--- src/rtl/symcounter_pkg.sv ---
// Shared definitions for the countdown sequencer: FSM states, blank pattern,
// and the active-low 7-segment digit table.
package symcounter_pkg;

    typedef enum logic [2:0] {
        IDLE,
        LOAD,
        RUN,
        PAUSE,
        DONE
    } state_t;

    localparam logic [7:0] SEG_BLANK = 8'hFF;

    // Returns 10**n; used to find the largest value N digits can show.
    function automatic int pow10(input int n);
        int r;
        r = 1;
        for (int i = 0; i < n; i++) begin
            r = r * 10;
        end
        return r;
    endfunction

    // Active-low {g..a} pattern for one BCD digit; anything above 9 is blank.
    function automatic logic [6:0] seg_lookup(input logic [3:0] nibble);
        logic [6:0] pat;
        case (nibble)
            4'd0:    pat = 7'h40;
            4'd1:    pat = 7'h79;
            4'd2:    pat = 7'h24;
            4'd3:    pat = 7'h30;
            4'd4:    pat = 7'h19;
            4'd5:    pat = 7'h12;
            4'd6:    pat = 7'h02;
            4'd7:    pat = 7'h78;
            4'd8:    pat = 7'h00;
            4'd9:    pat = 7'h10;
            default: pat = 7'h7F;
        endcase
        return pat;
    endfunction

endpackage

--- src/rtl/period_countdown_seq_if.sv ---
// Control and display bundle between the phase FSM (master) and the
// countdown sequencer (slave).
interface period_countdown_seq_if #(
    parameter int N_DIGITS = 2,
    parameter int LEVEL_W  = 4
);
    logic                  Clk1Hz;
    logic                  start;
    logic                  pause;
    logic                  abort;
    logic [LEVEL_W-1:0]    curLevel;
    logic                  busy;
    logic                  paused;
    logic                  done;
    logic [4*N_DIGITS-1:0] secsLeft;
    logic [8*N_DIGITS-1:0] seg;

    modport master (
        output Clk1Hz, start, pause, abort, curLevel,
        input  busy, paused, done, secsLeft, seg
    );

    modport slave (
        input  Clk1Hz, start, pause, abort, curLevel,
        output busy, paused, done, secsLeft, seg
    );
endinterface

--- src/rtl/bcd_to_seg7.sv ---
// One display digit: BCD nibble to active-low {dp,g..a}. The blank input
// suppresses the segments only, so a decimal point can still be shown.
module bcd_to_seg7
    import symcounter_pkg::*;
(
    input  logic [3:0] nibble,
    input  logic       blank,
    input  logic       dp,
    output logic [7:0] seg
);
    assign seg = {~dp, blank ? 7'h7F : seg_lookup(nibble)};
endmodule

--- src/rtl/period_countdown_seq.sv ---
// Level-scaled BCD countdown with pause/abort, edge-armed start and a
// registered multi-digit 7-segment output. Emits a 1-cycle done on expiry.
module period_countdown_seq
    import symcounter_pkg::*;
#(
    parameter int N_DIGITS  = 2,
    parameter int LEVEL_W   = 4,
    parameter int BASE_SECS = 10,
    parameter int STEP_SECS = 1,
    parameter int MIN_SECS  = 3,
    parameter int WARN_SECS = 3
) (
    input logic                   Clk100M,
    input logic                   Reset,
    period_countdown_seq_if.slave bus
);
    localparam int DW       = 4 * N_DIGITS;
    localparam int MAX_SECS = pow10(N_DIGITS) - 1;

    function automatic logic [DW-1:0] to_bcd(input int value);
        int            v;
        logic [DW-1:0] r;
        v = value;
        r = '0;
        for (int i = 0; i < N_DIGITS; i++) begin
            r[4*i +: 4] = 4'(v % 10);
            v = v / 10;
        end
        return r;
    endfunction

    localparam int            WARN_CLAMP = (WARN_SECS > MAX_SECS) ? MAX_SECS : WARN_SECS;
    localparam logic [DW-1:0] WARN_BCD   = to_bcd(WARN_CLAMP);

    state_t                state;
    logic [LEVEL_W-1:0]    level_q;
    logic [DW-1:0]         secs_left;
    logic                  busy;
    logic                  paused;
    logic                  done;
    logic [8*N_DIGITS-1:0] seg_q;
    logic [8*N_DIGITS-1:0] seg_next;
    logic                  clk1_meta;
    logic                  clk1_sync;
    logic                  clk1_prev;
    logic                  tick;
    logic                  start_q;
    logic                  start_edge;
    int                    dur;
    logic [DW-1:0]         load_bcd;
    logic [DW-1:0]         dec_bcd;
    logic                  borrow;
    logic                  dec_zero;
    logic                  warn;

    // Bring the slow clock into this domain and turn its rising edge into a tick.
    always_ff @(posedge Clk100M) begin
        if (Reset) begin
            clk1_meta <= 1'b0;
            clk1_sync <= 1'b0;
            clk1_prev <= 1'b0;
        end else begin
            clk1_meta <= bus.Clk1Hz;
            clk1_sync <= clk1_meta;
            clk1_prev <= clk1_sync;
        end
    end

    assign tick = clk1_sync & ~clk1_prev;

    // Remember last start level so a held start arms only one run.
    always_ff @(posedge Clk100M) begin
        if (Reset) begin
            start_q <= 1'b0;
        end else begin
            start_q <= bus.start;
        end
    end

    assign start_edge = bus.start & ~start_q;

    // Duration from the latched level: signed math, floored, then clipped to the display range.
    always_comb begin
        dur = BASE_SECS - int'(level_q) * STEP_SECS;
        if (dur < MIN_SECS) begin
            dur = MIN_SECS;
        end
        if (dur > MAX_SECS) begin
            dur = MAX_SECS;
        end
        load_bcd = to_bcd(dur);
    end

    // BCD decrement by one, rippling a borrow through digits that are already zero.
    always_comb begin
        dec_bcd = secs_left;
        borrow  = 1'b1;
        for (int i = 0; i < N_DIGITS; i++) begin
            if (borrow) begin
                if (secs_left[4*i +: 4] == 4'd0) begin
                    dec_bcd[4*i +: 4] = 4'd9;
                end else begin
                    dec_bcd[4*i +: 4] = secs_left[4*i +: 4] - 4'd1;
                    borrow            = 1'b0;
                end
            end
        end
        dec_zero = (dec_bcd == '0);
    end

    // Countdown sequencer; abort beats pause, pause beats tick.
    always_ff @(posedge Clk100M) begin
        if (Reset) begin
            state     <= IDLE;
            level_q   <= '0;
            secs_left <= '0;
            busy      <= 1'b0;
            paused    <= 1'b0;
            done      <= 1'b0;
        end else begin
            done <= 1'b0;
            case (state)
                IDLE: begin
                    if (start_edge) begin
                        level_q <= bus.curLevel;
                        busy    <= 1'b1;
                        state   <= LOAD;
                    end
                end
                LOAD: begin
                    if (bus.abort) begin
                        secs_left <= '0;
                        busy      <= 1'b0;
                        state     <= IDLE;
                    end else begin
                        secs_left <= load_bcd;
                        state     <= RUN;
                    end
                end
                RUN: begin
                    if (bus.abort) begin
                        secs_left <= '0;
                        busy      <= 1'b0;
                        state     <= IDLE;
                    end else if (bus.pause) begin
                        paused <= 1'b1;
                        state  <= PAUSE;
                    end else if (tick) begin
                        secs_left <= dec_bcd;
                        if (dec_zero) begin
                            done  <= 1'b1;
                            busy  <= 1'b0;
                            state <= DONE;
                        end
                    end
                end
                PAUSE: begin
                    if (bus.abort) begin
                        secs_left <= '0;
                        busy      <= 1'b0;
                        paused    <= 1'b0;
                        state     <= IDLE;
                    end else if (!bus.pause) begin
                        paused <= 1'b0;
                        state  <= RUN;
                    end
                end
                DONE: begin
                    state <= IDLE;
                end
                default: begin
                    secs_left <= '0;
                    busy      <= 1'b0;
                    paused    <= 1'b0;
                    state     <= IDLE;
                end
            endcase
        end
    end

    assign warn = (secs_left <= WARN_BCD);

    for (genvar i = 0; i < N_DIGITS; i++) begin : g_digit
        logic blank;
        logic dp;
        if (i == 0) begin : g_lsd
            assign blank = 1'b0;
        end else begin : g_msd
            assign blank = (secs_left[DW-1:4*i] == '0);
        end
        assign dp = (state == PAUSE) || ((i == 0) && (state == RUN) && warn);
        bcd_to_seg7 u_seg (
            .nibble (secs_left[4*i +: 4]),
            .blank  (blank),
            .dp     (dp),
            .seg    (seg_next[8*i +: 8])
        );
    end

    // Register the display so it trails secsLeft by one cycle; IDLE shows nothing.
    always_ff @(posedge Clk100M) begin
        if (Reset) begin
            seg_q <= {N_DIGITS{SEG_BLANK}};
        end else if (state == IDLE) begin
            seg_q <= {N_DIGITS{SEG_BLANK}};
        end else begin
            seg_q <= seg_next;
        end
    end

    assign bus.busy     = busy;
    assign bus.paused   = paused;
    assign bus.done     = done;
    assign bus.secsLeft = secs_left;
    assign bus.seg      = seg_q;
endmodule
--- src/flat_wrapper.sv ---
// flat-port wrapper written by rule: the top's interface ports become plain ports
module period_countdown_seq_flat import symcounter_pkg::*;
#(
    parameter int N_DIGITS  = 2,
    parameter int LEVEL_W   = 4,
    parameter int BASE_SECS = 10,
    parameter int STEP_SECS = 1,
    parameter int MIN_SECS  = 3,
    parameter int WARN_SECS = 3
)
  (Clk100M, Reset, bus_Clk1Hz, bus_start, bus_pause, bus_abort, bus_curLevel, bus_busy, bus_paused, bus_done, bus_secsLeft, bus_seg);
  period_countdown_seq_if #(.N_DIGITS(N_DIGITS), .LEVEL_W(LEVEL_W)) bus_i ();
  input logic Clk100M;
  input logic Reset;
  input wire logic [$bits(bus_i.Clk1Hz)-1:0] bus_Clk1Hz;
  input wire logic [$bits(bus_i.start)-1:0] bus_start;
  input wire logic [$bits(bus_i.pause)-1:0] bus_pause;
  input wire logic [$bits(bus_i.abort)-1:0] bus_abort;
  input wire logic [$bits(bus_i.curLevel)-1:0] bus_curLevel;
  output wire logic [$bits(bus_i.busy)-1:0] bus_busy;
  output wire logic [$bits(bus_i.paused)-1:0] bus_paused;
  output wire logic [$bits(bus_i.done)-1:0] bus_done;
  output wire logic [$bits(bus_i.secsLeft)-1:0] bus_secsLeft;
  output wire logic [$bits(bus_i.seg)-1:0] bus_seg;
  assign bus_i.Clk1Hz = bus_Clk1Hz;
  assign bus_i.start = bus_start;
  assign bus_i.pause = bus_pause;
  assign bus_i.abort = bus_abort;
  assign bus_i.curLevel = bus_curLevel;
  assign bus_busy = bus_i.busy;
  assign bus_paused = bus_i.paused;
  assign bus_done = bus_i.done;
  assign bus_secsLeft = bus_i.secsLeft;
  assign bus_seg = bus_i.seg;
  period_countdown_seq #(.N_DIGITS(N_DIGITS), .LEVEL_W(LEVEL_W), .BASE_SECS(BASE_SECS), .STEP_SECS(STEP_SECS), .MIN_SECS(MIN_SECS), .WARN_SECS(WARN_SECS)) u_core (.Clk100M(Clk100M), .Reset(Reset), .bus(bus_i));
endmodule
--- config.mk ---
export PLATFORM = ihp-sg13g2
export DESIGN_NAME = period_countdown_seq_flat
export DESIGN_NICKNAME = d
export VERILOG_FILES = /design/src/rtl/symcounter_pkg.sv /design/src/rtl/period_countdown_seq_if.sv /design/src/rtl/bcd_to_seg7.sv /design/src/rtl/period_countdown_seq.sv /design/src/flat_wrapper.sv
export SDC_FILE = /design/constraint.sdc
export NUM_CORES = 1
export LEC_CHECK = 0
export ABC_AREA = 1
export BUFFER_PORTS_ARGS = -buffer_cell sg13g2_buf_2
export CAP_MARGIN = 40
export CORE_MARGIN = 30
export CORE_UTILIZATION = 45
export DETAILED_ROUTE_END_ITERATION = 10
export GPL_TIMING_DRIVEN = 0
export PLACE_DENSITY = 0.71
export SLEW_MARGIN = 20
export SYNTH_ARGS = -nofsm -noshare
export SYNTH_HDL_FRONTEND = slang
export SYNTH_SLANG_ARGS = --single-unit
--- constraint.sdc ---
create_clock -name Clk100M -period 1.16 [get_ports Clk100M]
set_input_delay 0.058 -clock Clk100M [delete_from_list [all_inputs] [get_ports Clk100M]]
set_output_delay 0.058 -clock Clk100M [all_outputs]
set_load 0.01 [all_outputs]
==> results.txt, run 1 <==
- Slowest cell on the critical path: sg13g2_dfrbpq_1
* Drc violations: 0
- Across every metal layer, demand over resource in global routing totals 0.0409.
* Highest-count cells in the layout ignoring fill and taps: 41 x sg13g2_buf_1, 38 x sg13g2_tiehi, 36 x sg13g2_buf_2, 35 x sg13g2_nand2_1, 31 x sg13g2_dfrbpq_1
- After layout, the minimum clock period comes to 1.14 ns.
- Remaining number of nets flagged by the antenna check after routing: 0
- Cell class contributing the biggest share of worst-path delay: simple AND/OR/NAND/NOR gates
- Crit. path cell count: 8
- Clock transition at the registers of the reported paths: 0.04 ns
* Series of cell instances along the critical path: inv_4 -> nand2_2 -> nor3_2 -> a22oi_1 -> nand2_2 -> inv_4 -> o21ai_1 -> a21oi_1
- The initial utilization of the core area, before any placement, comes to 0.464.
- The total area inside the core boundary comes to 7680 µm².
* Die area: 22200 µm²
- Cell area power density: 797 nW/µm²
- Of the cells placed in the final design, the portion with a size suffix greater than 1 is 0.249.
* Total number of vias: 1813
- Along the worst path, the maximum fanout reaches 8.
- Clock tree synthesis inserted a total of 9 buffers.
- Summing all placed instances gives a cell area of 4170 µm².
- Count of nets after finishing: 376
- Largest stage delay on the critical path: 0.21 ns
* Placed cells: 315
- Combined area of all synthesized cells: 3560 µm²
* Worst hold slack: 0.0220 ns
* Antenna violations before repair: 0
- Summed over all nets, wire length on Metal4 after detailed routing comes to 108 µm.
- The final number of max-transition violations came to 0.
* Vias/cell: 4.95
- Port buffering added 36 buffers.
- The repair_antennas step left the layout with diodes totalling 0.
- Once layout is complete, the cells apart from fillers number 366.
- Hold violation count in the final report: 0
- Unrepaired setup endpoints after global routing: yes
- Wire length of the first global-routing pass: 10100 µm
* Result of the run: complete, no violations
- Final WS setup: 0.0157 ns
* Area share of the largest cell type after synthesis: 0.523
* Max cap viols: 0
- OpenSTA, run right after detailed placement, puts the worst setup slack at -0.0740 ns.
- Final Core Density: 0.611
- Leading cell types by total area after synthesis: sg13g2_dfrbpq_1 52%, sg13g2_nand2_1 7.7%, sg13g2_a21oi_1 6.1%
- Number of core rows: 23
* Combined area of the multi-input logic cells: 1530 µm²
* Class of the most critical setup path: flop to flop
- Top routing layer in use: Metal4
- The library cell used most frequently in the layout, excluding fill and tap cells, is sg13g2_buf_1.
- Synthesis produced 240 cells.
* Largest area contributor in the synthesized netlist: sg13g2_dfrbpq_1
- The worst setup path is captured at a flop.
- Flip-flop and latch count after synthesis: 38
- For this block, the initial DRC count from the detailed router was 78.
* Required time reported for the critical path endpoint: 1.27 ns
- The root buffer cell chosen for the clock tree is sg13g2_buf_4.
* Maximum number of buffers from clock root to sink: 2
- The layout has 456 filler cells.
- Data on the critical path arrives at its endpoint at 1.25 ns.
- Metal3 routed WL: 3000 µm
- In this run the horizontal extent of the chip is 149 µm.
* Final period util: 0.986
- Achievable frequency: 874 MHz
- Setup violations remaining at the end of the flow were counted as 0.
- Per-cell routed wire length: 19.0 µm
- The tightest min-delay check is of the primary input to flop type.
* TritonRoute pass-1 iters: 4
- Final wirelength: 6940 µm
* Kind of start point of the critical path: flop
* Clock latency at the later pin of the worst-skew pair: 0.22 ns
- Worst Tran Pin Value: 0.246 ns
- After routing the design area is 4690 µm².
- Number of buffer and inverter stages on the critical path: 2
- IO Count: 37
- Total half-perimeter wirelength after legalization and detailed placement: 5130 µm
- Sink count of the clock tree: 38
- Summing all flip-flop and latch instances after layout gives 1870 µm².
- Routability-driven placement finished with a final weighted congestion of 0.488.
* Total number of H-tree levels: 3
- Distinct cells, synth: 25
* Maximum clock skew at final layout: 0.00470 ns
- Post-route Metal2 wirelength: 3830 µm
* GRT overflow: 0
- Vias in the first global route: 1709
* Number of stages on the worst hold path: 2
- Area added between synthesis and finish: 31.9%
* Number of tap cells added at floorplan: 0
- Path depth of the worst reg2reg path: 8
- Headroom to the max-slew limit came out at 0.902.
* Number of max-fanout violations in the final report: 0
* Mean instance size in the synthesized netlist: 14.8 µm²
* Number of warnings reported in the yosys synthesis log: 2
- Sequential element share of the synthesized area: 0.523
- Largest net degree at the start of global routing: 9
- The die is 149 µm tall.
* Peak ir drop on the vdd network: 10.5 mV
- Static Leakage: 0.202 µW
- CTS tree: built
-- metrics by stage --
step | TNS [ns] | power [µW]
2_1_floorplan | 0 | 2720
3_3_place_gp | -0.136 | 2990
3_5_place_dp | -0.278 | 3000
4_1_cts | 0 | 3610
5_1_grt | -0.198 | 3940
6_report | 0 | 3740
-- worst register-to-register path, stage delays in order, from the launching register on --
cell	delay (ns)
sg13g2_dfrbpq_1	0.21
sg13g2_inv_4	0.05
sg13g2_nand2_2	0.08
sg13g2_nor3_2	0.20
sg13g2_a22oi_1	0.14
sg13g2_nand2_2	0.14
sg13g2_inv_4	0.07
sg13g2_o21ai_1	0.09
sg13g2_a21oi_1	0.04
-- cell families after synthesis --
| group | synth area share |
|---|---|
| simple gates | 0.282 |
| compound gates | 0.126 |
| flops | 0.523 |
| buf+inv | 0.0586 |
| xor+xnor | 0.00816 |
| other cells | 0.00204 |
-- per-layer routing --
metal / GRT usage / vias up
Metal1: - / 1027
Metal4: 0 / 0
Metal5: 0 / -
Metal3: 0.0670 / 27
Metal2: 0.100 / 759
-- where the power goes --
group          internal, µW  switching (µW)
registers              1970            68.3
logic                   458             678
clock network           289             280
-- flip-flops by register name, summed over array words and instances, names as in the netlist, 3 cells and up --
| name | flops |
|---|---|
| u_core.bus.seg | 16 |
| u_core.state | 3 |
| u_core.level_q | 4 |
| u_core.bus.secsLeft | 8 |
-- final timing paths --
check,from,endpoint,slack (ns)
setup / recovery,u_core.state[2],u_core.bus.secsLeft[0],0.02
hold reg to reg,u_core.clk1_meta,u_core.clk1_sync,0.26
setup reg to reg,u_core.state[2],u_core.bus.secsLeft[0],0.02
hold / removal,Reset,u_core.bus.done,0.02
-- repair_timing --
| action | 4_1_cts | 5_1_grt |
|---|---|---|
| setup buffers | 8 | 29 |
| gates resized for setup | 4 | 18 |
| endpoints found under the hold margin | 2 | 1 |
| hold buffers | 2 | 1 |
| endpoints found under the setup margin | 12 | 20 |
| pin swaps | 5 | 13 |
-- Yosys cell counts --
| master | n |
|---|---|
| sg13g2_o21ai_1 | 22 |
| sg13g2_nor3_1 | 5 |
| sg13g2_a21oi_1 | 24 |
| sg13g2_nand4_1 | 2 |
| sg13g2_nor2_1 | 24 |
| sg13g2_nand2b_2 | 1 |
| sg13g2_nor4_1 | 3 |
| sg13g2_tiehi | 1 |
| sg13g2_or2_1 | 1 |
| sg13g2_nand3_1 | 11 |
| sg13g2_nor2b_1 | 6 |
| sg13g2_nand3b_1 | 2 |
| sg13g2_a22oi_1 | 3 |
| sg13g2_xnor2_1 | 2 |
| sg13g2_nand2_1 | 38 |
| sg13g2_dfrbpq_1 | 38 |
| sg13g2_inv_2 | 2 |
| sg13g2_inv_4 | 3 |
| sg13g2_nor3_2 | 1 |
| sg13g2_nand2_2 | 8 |
| sg13g2_nor2b_2 | 1 |
| sg13g2_inv_1 | 27 |
| sg13g2_nor2_2 | 9 |
| sg13g2_nand2b_1 | 4 |
| sg13g2_buf_1 | 2 |
-- area by class of cell --
type / count / share of cell area
plain buffers: 2 / 0.00309
clock buffers: 9 / 0.0278
clock inverters: 2 / 0.00232
inverters: 32 / 0.0429
multi-input cells: 167 / 0.325
flip-flops and latches: 38 / 0.399
tie cells: 38 / 0.0588
repair buffers: 78 / 0.140
(Power assumes the default switching activity.)
==> inputs of run 2 (changes only) <==
--- a/config.mk
+++ b/config.mk
@@ -8,6 +8,7 @@
 export ABC_AREA = 1
 export BUFFER_PORTS_ARGS = -buffer_cell sg13g2_buf_2
 export CAP_MARGIN = 40
+export CORE_ASPECT_RATIO = 2
 export CORE_MARGIN = 30
 export CORE_UTILIZATION = 45
 export DETAILED_ROUTE_END_ITERATION = 10
==> constraint.sdc (replaced) <==
create_clock -name Clk100M -period 1.2 [get_ports Clk100M]
set_input_delay 0.06 -clock Clk100M [delete_from_list [all_inputs] [get_ports Clk100M]]
set_output_delay 0.06 -clock Clk100M [all_outputs]
set_load 0.01 [all_outputs]
==> run 2 against run 1 <==
Compared with the run above:
- critical path depth rose by 3
- routed wire length fell by 1.1%
- global-route usage rose by 0.18 points
- critical endpoint is now u_core.bus.busy
- hold slack improved by 0.0054 ns
- largest power group unchanged
- count of clock-buffer cells in the layout did not move
==> results.txt, run 2 (synthesis gave the netlist of run 1 again) <==
- The total vias in the final route is 1838 (+1.4%).
* CTS tree: built
- The final core area utilization came to 0.593 (-0.0183).
* Worst Tran Pin Value: 0.253 ns (+0.00760 ns)
- The routability congestion estimate was 0.502 (+2.8%).
* GRT Total Usage: 0.0427 (+0.00183)
* Count of nets after finishing: 367 (-2.4%)
- Y dimension of the die: 186 µm (+25%)
- Most common cell after layout, fill and taps aside: sg13g2_tiehi
- The initial core utilization is 0.457 (-0.00627).
* TritonRoute pass-1 iters: 4 (unchanged)
- Unrepaired setup endpoints after global routing: yes
- The mean number of vias per cell came to 5.15 (+3.9%).
* Sink count of the clock tree: 38 (unchanged)
- The slowest stage of the critical path is the sg13g2_dfrbpq_2 cell.
- The proportion of power drawn by combinational gates is 0.299 (-0.005).
- The placeable core region was 7780 µm² (+1.4%).
- The number of cells in the design after placement is 315 (unchanged).
- The maximum number of pins on one net before global-route repair came to 9 (unchanged).
- Series of cell instances along the critical path: nor2_2 -> inv_2 -> nor2_2 -> nand4_1 -> buf_1 -> nor2_2 -> nand2_2 -> nand2_2 -> nand2_2 -> nand2b_2 -> nor2b_2
- Cell Area, Placed: 4170 µm² (unchanged)
- Clock transition at the registers of the reported paths: 0.04 ns (about the same)
* Die Width: 123 µm (-17%)
* Static Leakage: 0.215 µW (+6.6%)
* Clock latency at the later pin of the worst-skew pair: 0.23 ns (about the same)
- The number of flip-flops under the largest register name came to 16 (unchanged).
- IO Count: 37 (unchanged)
* Detailed Route Iter0 Violations: 146 (+87%)
* Clock period minus final worst setup slack: 1.17 ns (+0.0304 ns)
* Number of stages on the worst hold path: 2 (unchanged)
- Clock root buffer master: sg13g2_buf_4
- Crit. path cell count: 11 (+3)
* Per-cell routed wire length: 19.2 µm (+1.4%)
- Type of the tightest min-delay check: primary input to flop
- The die footprint came to 22800 µm² (+2.9%).
- The final-layout fill cell count was 446 (-2.2%).
- STA classifies the critical path endpoint as a flop.
* Max-slew violations: 0 (unchanged)
- Filler-free cell count of the finished design: 357 (-2.5%)
* Path depth of the worst reg2reg path: 11 (+3)
- The part of the cycle the worst path needs came to 0.979 (-0.00754).
* Wire length of the first global-routing pass: 10400 µm (+3.9%)
- Net switching power of the design: 989 µW (-3.7%)
- The overflow left after global routing came to 0 (unchanged).
* Maximum number of buffers from clock root to sink: 2 (unchanged)
* Cell internal power dissipation: 2620 µW (-3.5%)
- Final wirelength: 6870 µm (-1.1%)
* Number of max-fanout violations in the final report: 0 (unchanged)
- The critical path arrival was 1.29 ns (+0.04 ns).
* Number of core rows: 33 (+43%)
- Antenna violations before repair: 0 (unchanged)
- Clock network fraction of design power: 0.152 (about the same)
- The setup violation total in the final timing report is 0 (unchanged).
* Max cap viols: 0 (unchanged)
* Buffers on Ports: 36 (unchanged)
- The CTS H-tree depth is 3 (unchanged).
- STA classifies the critical path startpoint as a flop.
- Achievable frequency: 851 MHz (-2.6%)
- From synthesis to final layout, the design area changed by 29.7%.
* Switching fraction of total power: 0.274 (-0.000381)
- The ratio of cells with drive above 1 in the final layout came to 0.244 (-0.00494).
- Cell class contributing the biggest share of worst-path delay: simple AND/OR/NAND/NOR gates
- Vias in the first global route: 1640 (-4.0%)
* Diode count: 0 (unchanged)
* Number of buffer and inverter stages on the critical path: 2 (unchanged)
- The largest stage delay on the critical path is 0.21 ns (about the same).
- Peak ir drop on the vdd network: 5.43 mV (-48%)
* Result of the run: complete, no violations
- The final hold violation count came to 0 (unchanged).
- The final hold slack came to 0.0273 ns (+0.00537 ns).
* Total half-perimeter wirelength after legalization and detailed placement: 5520 µm (+7.5%)
- Maximum clock skew at final layout: 0.00600 ns (+0.00130 ns)
- The number of buffers created by CTS is 9 (unchanged).
* Share of total power in sequential cells: 0.549 (+0.005)
- The number of routed nets with antenna violations is 0 (unchanged).
- Cell area power density: 781 nW/µm² (-1.9%)
* Highest-count cells in the layout ignoring fill and taps: 38 x sg13g2_tiehi, 36 x sg13g2_nand2_1, 36 x sg13g2_buf_2, 32 x sg13g2_buf_1, 31 x sg13g2_dfrbpq_1
- Drc violations: 0 (unchanged)
- The tapcell count is 0 (unchanged).
- Remaining max-slew budget at the tightest pin: 0.899 (-0.00303)
* Required time reported for the critical path endpoint: 1.31 ns (+0.04 ns)
- Class of the most critical setup path: flop to flop
- Final design area excluding fillers: 4620 µm² (-1.7%)
* Worst-path fanout max: 6 (-2)
-- run 2: cell types whose count changed in the layout (fill, tap and decap cells not counted), sizes merged --
cell  previous run  this run
buf             86        77
-- run 2: what timing repair did --
item,in CTS,in global routing
resized for setup,1,17
setup buffers,5,23
pin swaps,3,14
setup endpoints to repair,11,19
hold endpoints to repair,3,0
hold buffers,3,0
-- run 2: routing by layer --
metal,up-vias,wire [µm],global-route usage
Metal1,1009,-,-
Metal2,749,3730,0.127
Metal3,78,2500,0.0543
Metal4,2,633,0
Metal5,-,2,0
-- run 2: through the flow --
| step | setup slack (ns) | setup TNS [ns] | power (µW) |
|---|---|---|---|
| floorplan | 0.118 | 0 | 2630 |
| global placement | -0.0432 | -0.134 | 2900 |
| detailed placement | -0.0362 | -0.181 | 2920 |
| CTS | -0.00795 | -0.0103 | 3490 |
| global route | -0.0783 | -0.277 | 3810 |
| finish | 0.0253 | 0 | 3610 |
-- run 2: final timing paths --
kind	from	endpoint	slack [ns]
worst min register to register	u_core.clk1_meta	u_core.clk1_sync	0.26
worst max register to register	u_core.bus.secsLeft[2]	u_core.bus.busy	0.03
worst max-delay path	u_core.bus.secsLeft[2]	u_core.bus.busy	0.03
worst min-delay path	bus_pause	u_core.bus.done	0.03
-- run 2: power groups by stage --
stage                     clock (µW)  combinational, µW  sequential [µW]
final                            549               1080             1980
after global routing             616               1200             1990
after CTS                        572                941             1980
after detailed placement           0                920             2000
after global placement             0                905             1990
after floorplan                    0                618             2010
-- run 2: final cells by class --
type	count	area (µm²)	area share
clock inverter	2	10.9	0.00236
tie	38	276	0.0597
timing repair buffer	69	593	0.129
inverter	32	200	0.0432
multi-input combinational	167	1520	0.329
buffer	2	14.5	0.00314
sequential	38	1870	0.406
clock buffer	9	131	0.0283
==> inputs of run 3 (changes only) <==
--- a/config.mk
+++ b/config.mk
@@ -11,6 +11,7 @@
 export CORE_ASPECT_RATIO = 2
 export CORE_MARGIN = 30
 export CORE_UTILIZATION = 45
+export CTS_BUF_LIST = sg13g2_buf_8
 export DETAILED_ROUTE_END_ITERATION = 10
 export GPL_TIMING_DRIVEN = 0
 export PLACE_DENSITY = 0.71
==> run 3 against run 2 <==
Compared with the run above:
- design area rose by 1.0%
- clock power up 58%
- global-route usage barely moved
- routed wire length grew 1.5%
- setup slack better by 0.0013 ns
- critical path type unchanged
- largest cell class unchanged
- highest routed layer unchanged
==> results.txt, run 3 (synthesis gave the netlist of run 1 again) <==
- CP Data Arrival Time: 1.22 ns (-0.07 ns)
- The proportion of power drawn by combinational gates came to 0.280 (-0.019).
* Detailed Route Iter0 Violations: 137 (-6.2%)
* Number of tap cells added at floorplan: 0 (unchanged)
- Share of total power in sequential cells: 0.501 (-0.048)
- The relative slew slack was 0.895 (-0.00349).
* Peak ir drop on the vdd network: 9.43 mV (+74%)
- Achievable frequency: 852 MHz (+0.11%)
- Cell area power density: 850 nW/µm² (+8.7%)
- Maximum number of buffers from clock root to sink: 2 (unchanged)
- The number of flip-flops under the largest register name came to 16 (unchanged).
* Per-cell routed wire length: 19.6 µm (+1.8%)
- Core Box Area: 7780 µm² (unchanged)
- The number of I/O port buffers was 36 (unchanged).
- STA classifies the critical path endpoint as a flop.
- The count of inserted antenna diode cells came to 0 (unchanged).
* GRT overflow: 0 (unchanged)
- Largest stage delay on the critical path: 0.21 ns (about the same)
- Sink count of the clock tree: 38 (unchanged)
- Clock period minus final worst setup slack: 1.17 ns (-0.00125 ns)
* Final setup violation count: 0 (unchanged)
- Number of core rows: 33 (unchanged)
- Count of nets after finishing: 366 (-0.27%)
- The clock group share of total power came to 0.220 (+0.068).
- Vias in the first global route: 1624 (-0.98%)
- Final sum of negative setup slack: 0 ns (unchanged)
- Worst-path fanout max: 7 (+1)
* Static Leakage: 0.213 µW (-0.79%)
* Clock transition at the registers of the reported paths: 0.03 ns (about the same)
* Most common cell after layout, fill and taps aside: sg13g2_tiehi
- The internal power came to 2910 µW (+11%).
- The number of buffers created by CTS was 9 (unchanged).
- Required time reported for the critical path endpoint: 1.25 ns (-0.06 ns)
- The CTS H-tree depth was 3 (unchanged).
* Sequential cell area: 1870 µm² (unchanged)
- In this run the most used layer during global routing was Metal2.
- The number of detailed-routing iterations run before antenna repair came to 4 (unchanged).
- Max-slew violations: 0 (unchanged)
- Result of the run: complete, no violations
- Maximum clock skew at final layout: 0.00243 ns (-0.00358 ns)
* Metal3 GRT Util: 0.0539 (-0.000458)
- Clock latency at the later pin of the worst-skew pair: 0.17 ns (-0.06 ns)
- Reg-to-reg slack, setup: 0.03 ns (about the same)
* Class of the most critical setup path: flop to flop
- Total number of vias: 1876 (+2.1%)
* IO Count: 37 (unchanged)
- The number of routed nets with antenna violations was 0 (unchanged).
- Counting stages on the worst path, the most repeated cell is sg13g2_nor2_2.
* Combined area of the multi-input logic cells: 1520 µm² (unchanged)
- STA classifies the critical path startpoint as a flop.
* Slowest cell on the critical path: sg13g2_dfrbpq_2
- The post-detailed-placement half-perimeter wirelength came to 5520 µm (unchanged).
- The first-pass GRT wire length was 10500 µm (+0.48%).
* Unrepaired setup endpoints after global routing: yes
* Initial Util: 0.457 (unchanged)
- The ratio of cells with drive above 1 in the final layout came to 0.244 (+0.000685).
* Max cap viols: 0 (unchanged)
- CTS tree: built
- The Metal2 routing resource usage after global routing came to 0.129 (+0.00249).
- The number of cells in the design after placement was 315 (unchanged).
- The die footprint came to 22800 µm² (unchanged).
* GRT Total Usage: 0.0431 (+0.000398)
* Vias/cell: 5.27 (+2.4%)
- Highest-count cells in the layout ignoring fill and taps: 38 x sg13g2_tiehi, 36 x sg13g2_nand2_1, 36 x sg13g2_buf_2, 34 x sg13g2_buf_1, 31 x sg13g2_dfrbpq_1
* Final period util: 0.978 (-0.00104)
* Clock root buffer master: sg13g2_buf_8
* Final RePlAce weighted congestion: 0.502 (unchanged)
- The net switching power figure was 1050 µW (+6.6%).
- Metal4 track demand over resource in global routing: 0 (unchanged)
* Worst hold slack: 0.0405 ns (+0.0132 ns)
- Final-layout fill cell count: 447 (+0.22%)
* Type of the tightest min-delay check: primary input to flop
- Hold violation count in the final report: 0 (unchanged)
- Walking the worst path, the cells encountered are nor2_2 -> nand3_1 -> nor2_2 -> nor2_2 -> nor2_1 -> nand2_2 -> nand2_2 -> nand2_1 -> nand2_1 -> nor2b_2.
- Largest net degree at the start of global routing: 9 (unchanged)
* Number of max-fanout violations in the final report: 0 (unchanged)
* Drc violations: 0 (unchanged)
- Antenna violations before repair: 0 (unchanged)
- The total detailed-routing wirelength is 6970 µm (+1.5%).
* Die Width: 123 µm (unchanged)
- The non-filler instance count after layout came to 356 (-0.28%).
* Design Power: 3960 µW (+9.8%)
* Area added between synthesis and finish: 31.0%
- The die outline height is 186 µm (unchanged).
- The switching share of power was 0.266 (-0.00816).
* Worst Tran Pin Value: 0.262 ns (+0.00876 ns)
run 3: cell count changes in the layout (fill, tap and decap cells not counted):
cell / previous run / this run
sg13g2_buf_1: 32 / 34
sg13g2_buf_4: 9 / 0
sg13g2_buf_8: 0 / 9
sg13g2_dlygate4sd3_1: 3 / 0
run 3: per-stage QoR:
step | worst slack [ns] | util | area (µm²)
2_1_floorplan | 0.118 | - | 3830
4_1_cts | -0.00873 | 0.569 | 4430
3_3_place_gp | -0.0432 | 0.534 | 4150
6_report | 0.0265 | 0.599 | 4660
5_1_grt | -0.0722 | 0.599 | 4660
3_5_place_dp | -0.0362 | 0.536 | 4170
run 3: repair_timing:
item / 4_1_cts / 5_1_grt
pin swaps: 3 / 14
gates resized for setup: 1 / 17
setup buffers: 5 / 25
setup endpoints to repair: 9 / 19
hold buffers: 0 / 0
run 3: layout make-up:
class                           instances  area share
Sequential cell                        38       0.402
Multi-Input combinational cell        167       0.325
Timing Repair Buffer                   68       0.120
Tie cell                               38      0.0591
Clock buffer                            9      0.0455
Inverter                               32      0.0428
Buffer                                  2     0.00311
Clock inverter                          2     0.00233
run 3: layer usage:
metal   share of wire  wire [µm]
Metal5         0.0033         23
Metal4          0.080        558
Metal2           0.57       3960
Metal3           0.35       2420
run 3: critical path, delay by kind of cell (launching register included):
| kind | cells | cell delay, ns |
|---|---|---|
| flip-flops | 1 | 0.21 |
| AND/OR/NAND/NOR | 10 | 0.86 |
run 3: path summary, 6_finish.rpt:
kind | startpoint | end | cells after the start
hold / removal | bus_Clk1Hz | u_core.clk1_meta | 2
setup / recovery | u_core.bus.secsLeft[1] | u_core.state[0] | 10
hold reg to reg | u_core.clk1_meta | u_core.clk1_sync | 1
setup reg to reg | u_core.bus.secsLeft[1] | u_core.state[0] | 10
run 3: power by group through the flow:
| stage | registers, µW | clock network, µW | logic, µW |
|---|---|---|---|
| 2_1_floorplan | 2010 | 0 | 618 |
| 3_3_place_gp | 1990 | 0 | 905 |
| 3_5_place_dp | 2000 | 0 | 920 |
| 4_1_cts | 1990 | 898 | 935 |
| 5_1_grt | 2000 | 939 | 1230 |
| 6_report | 1980 | 870 | 1110 |
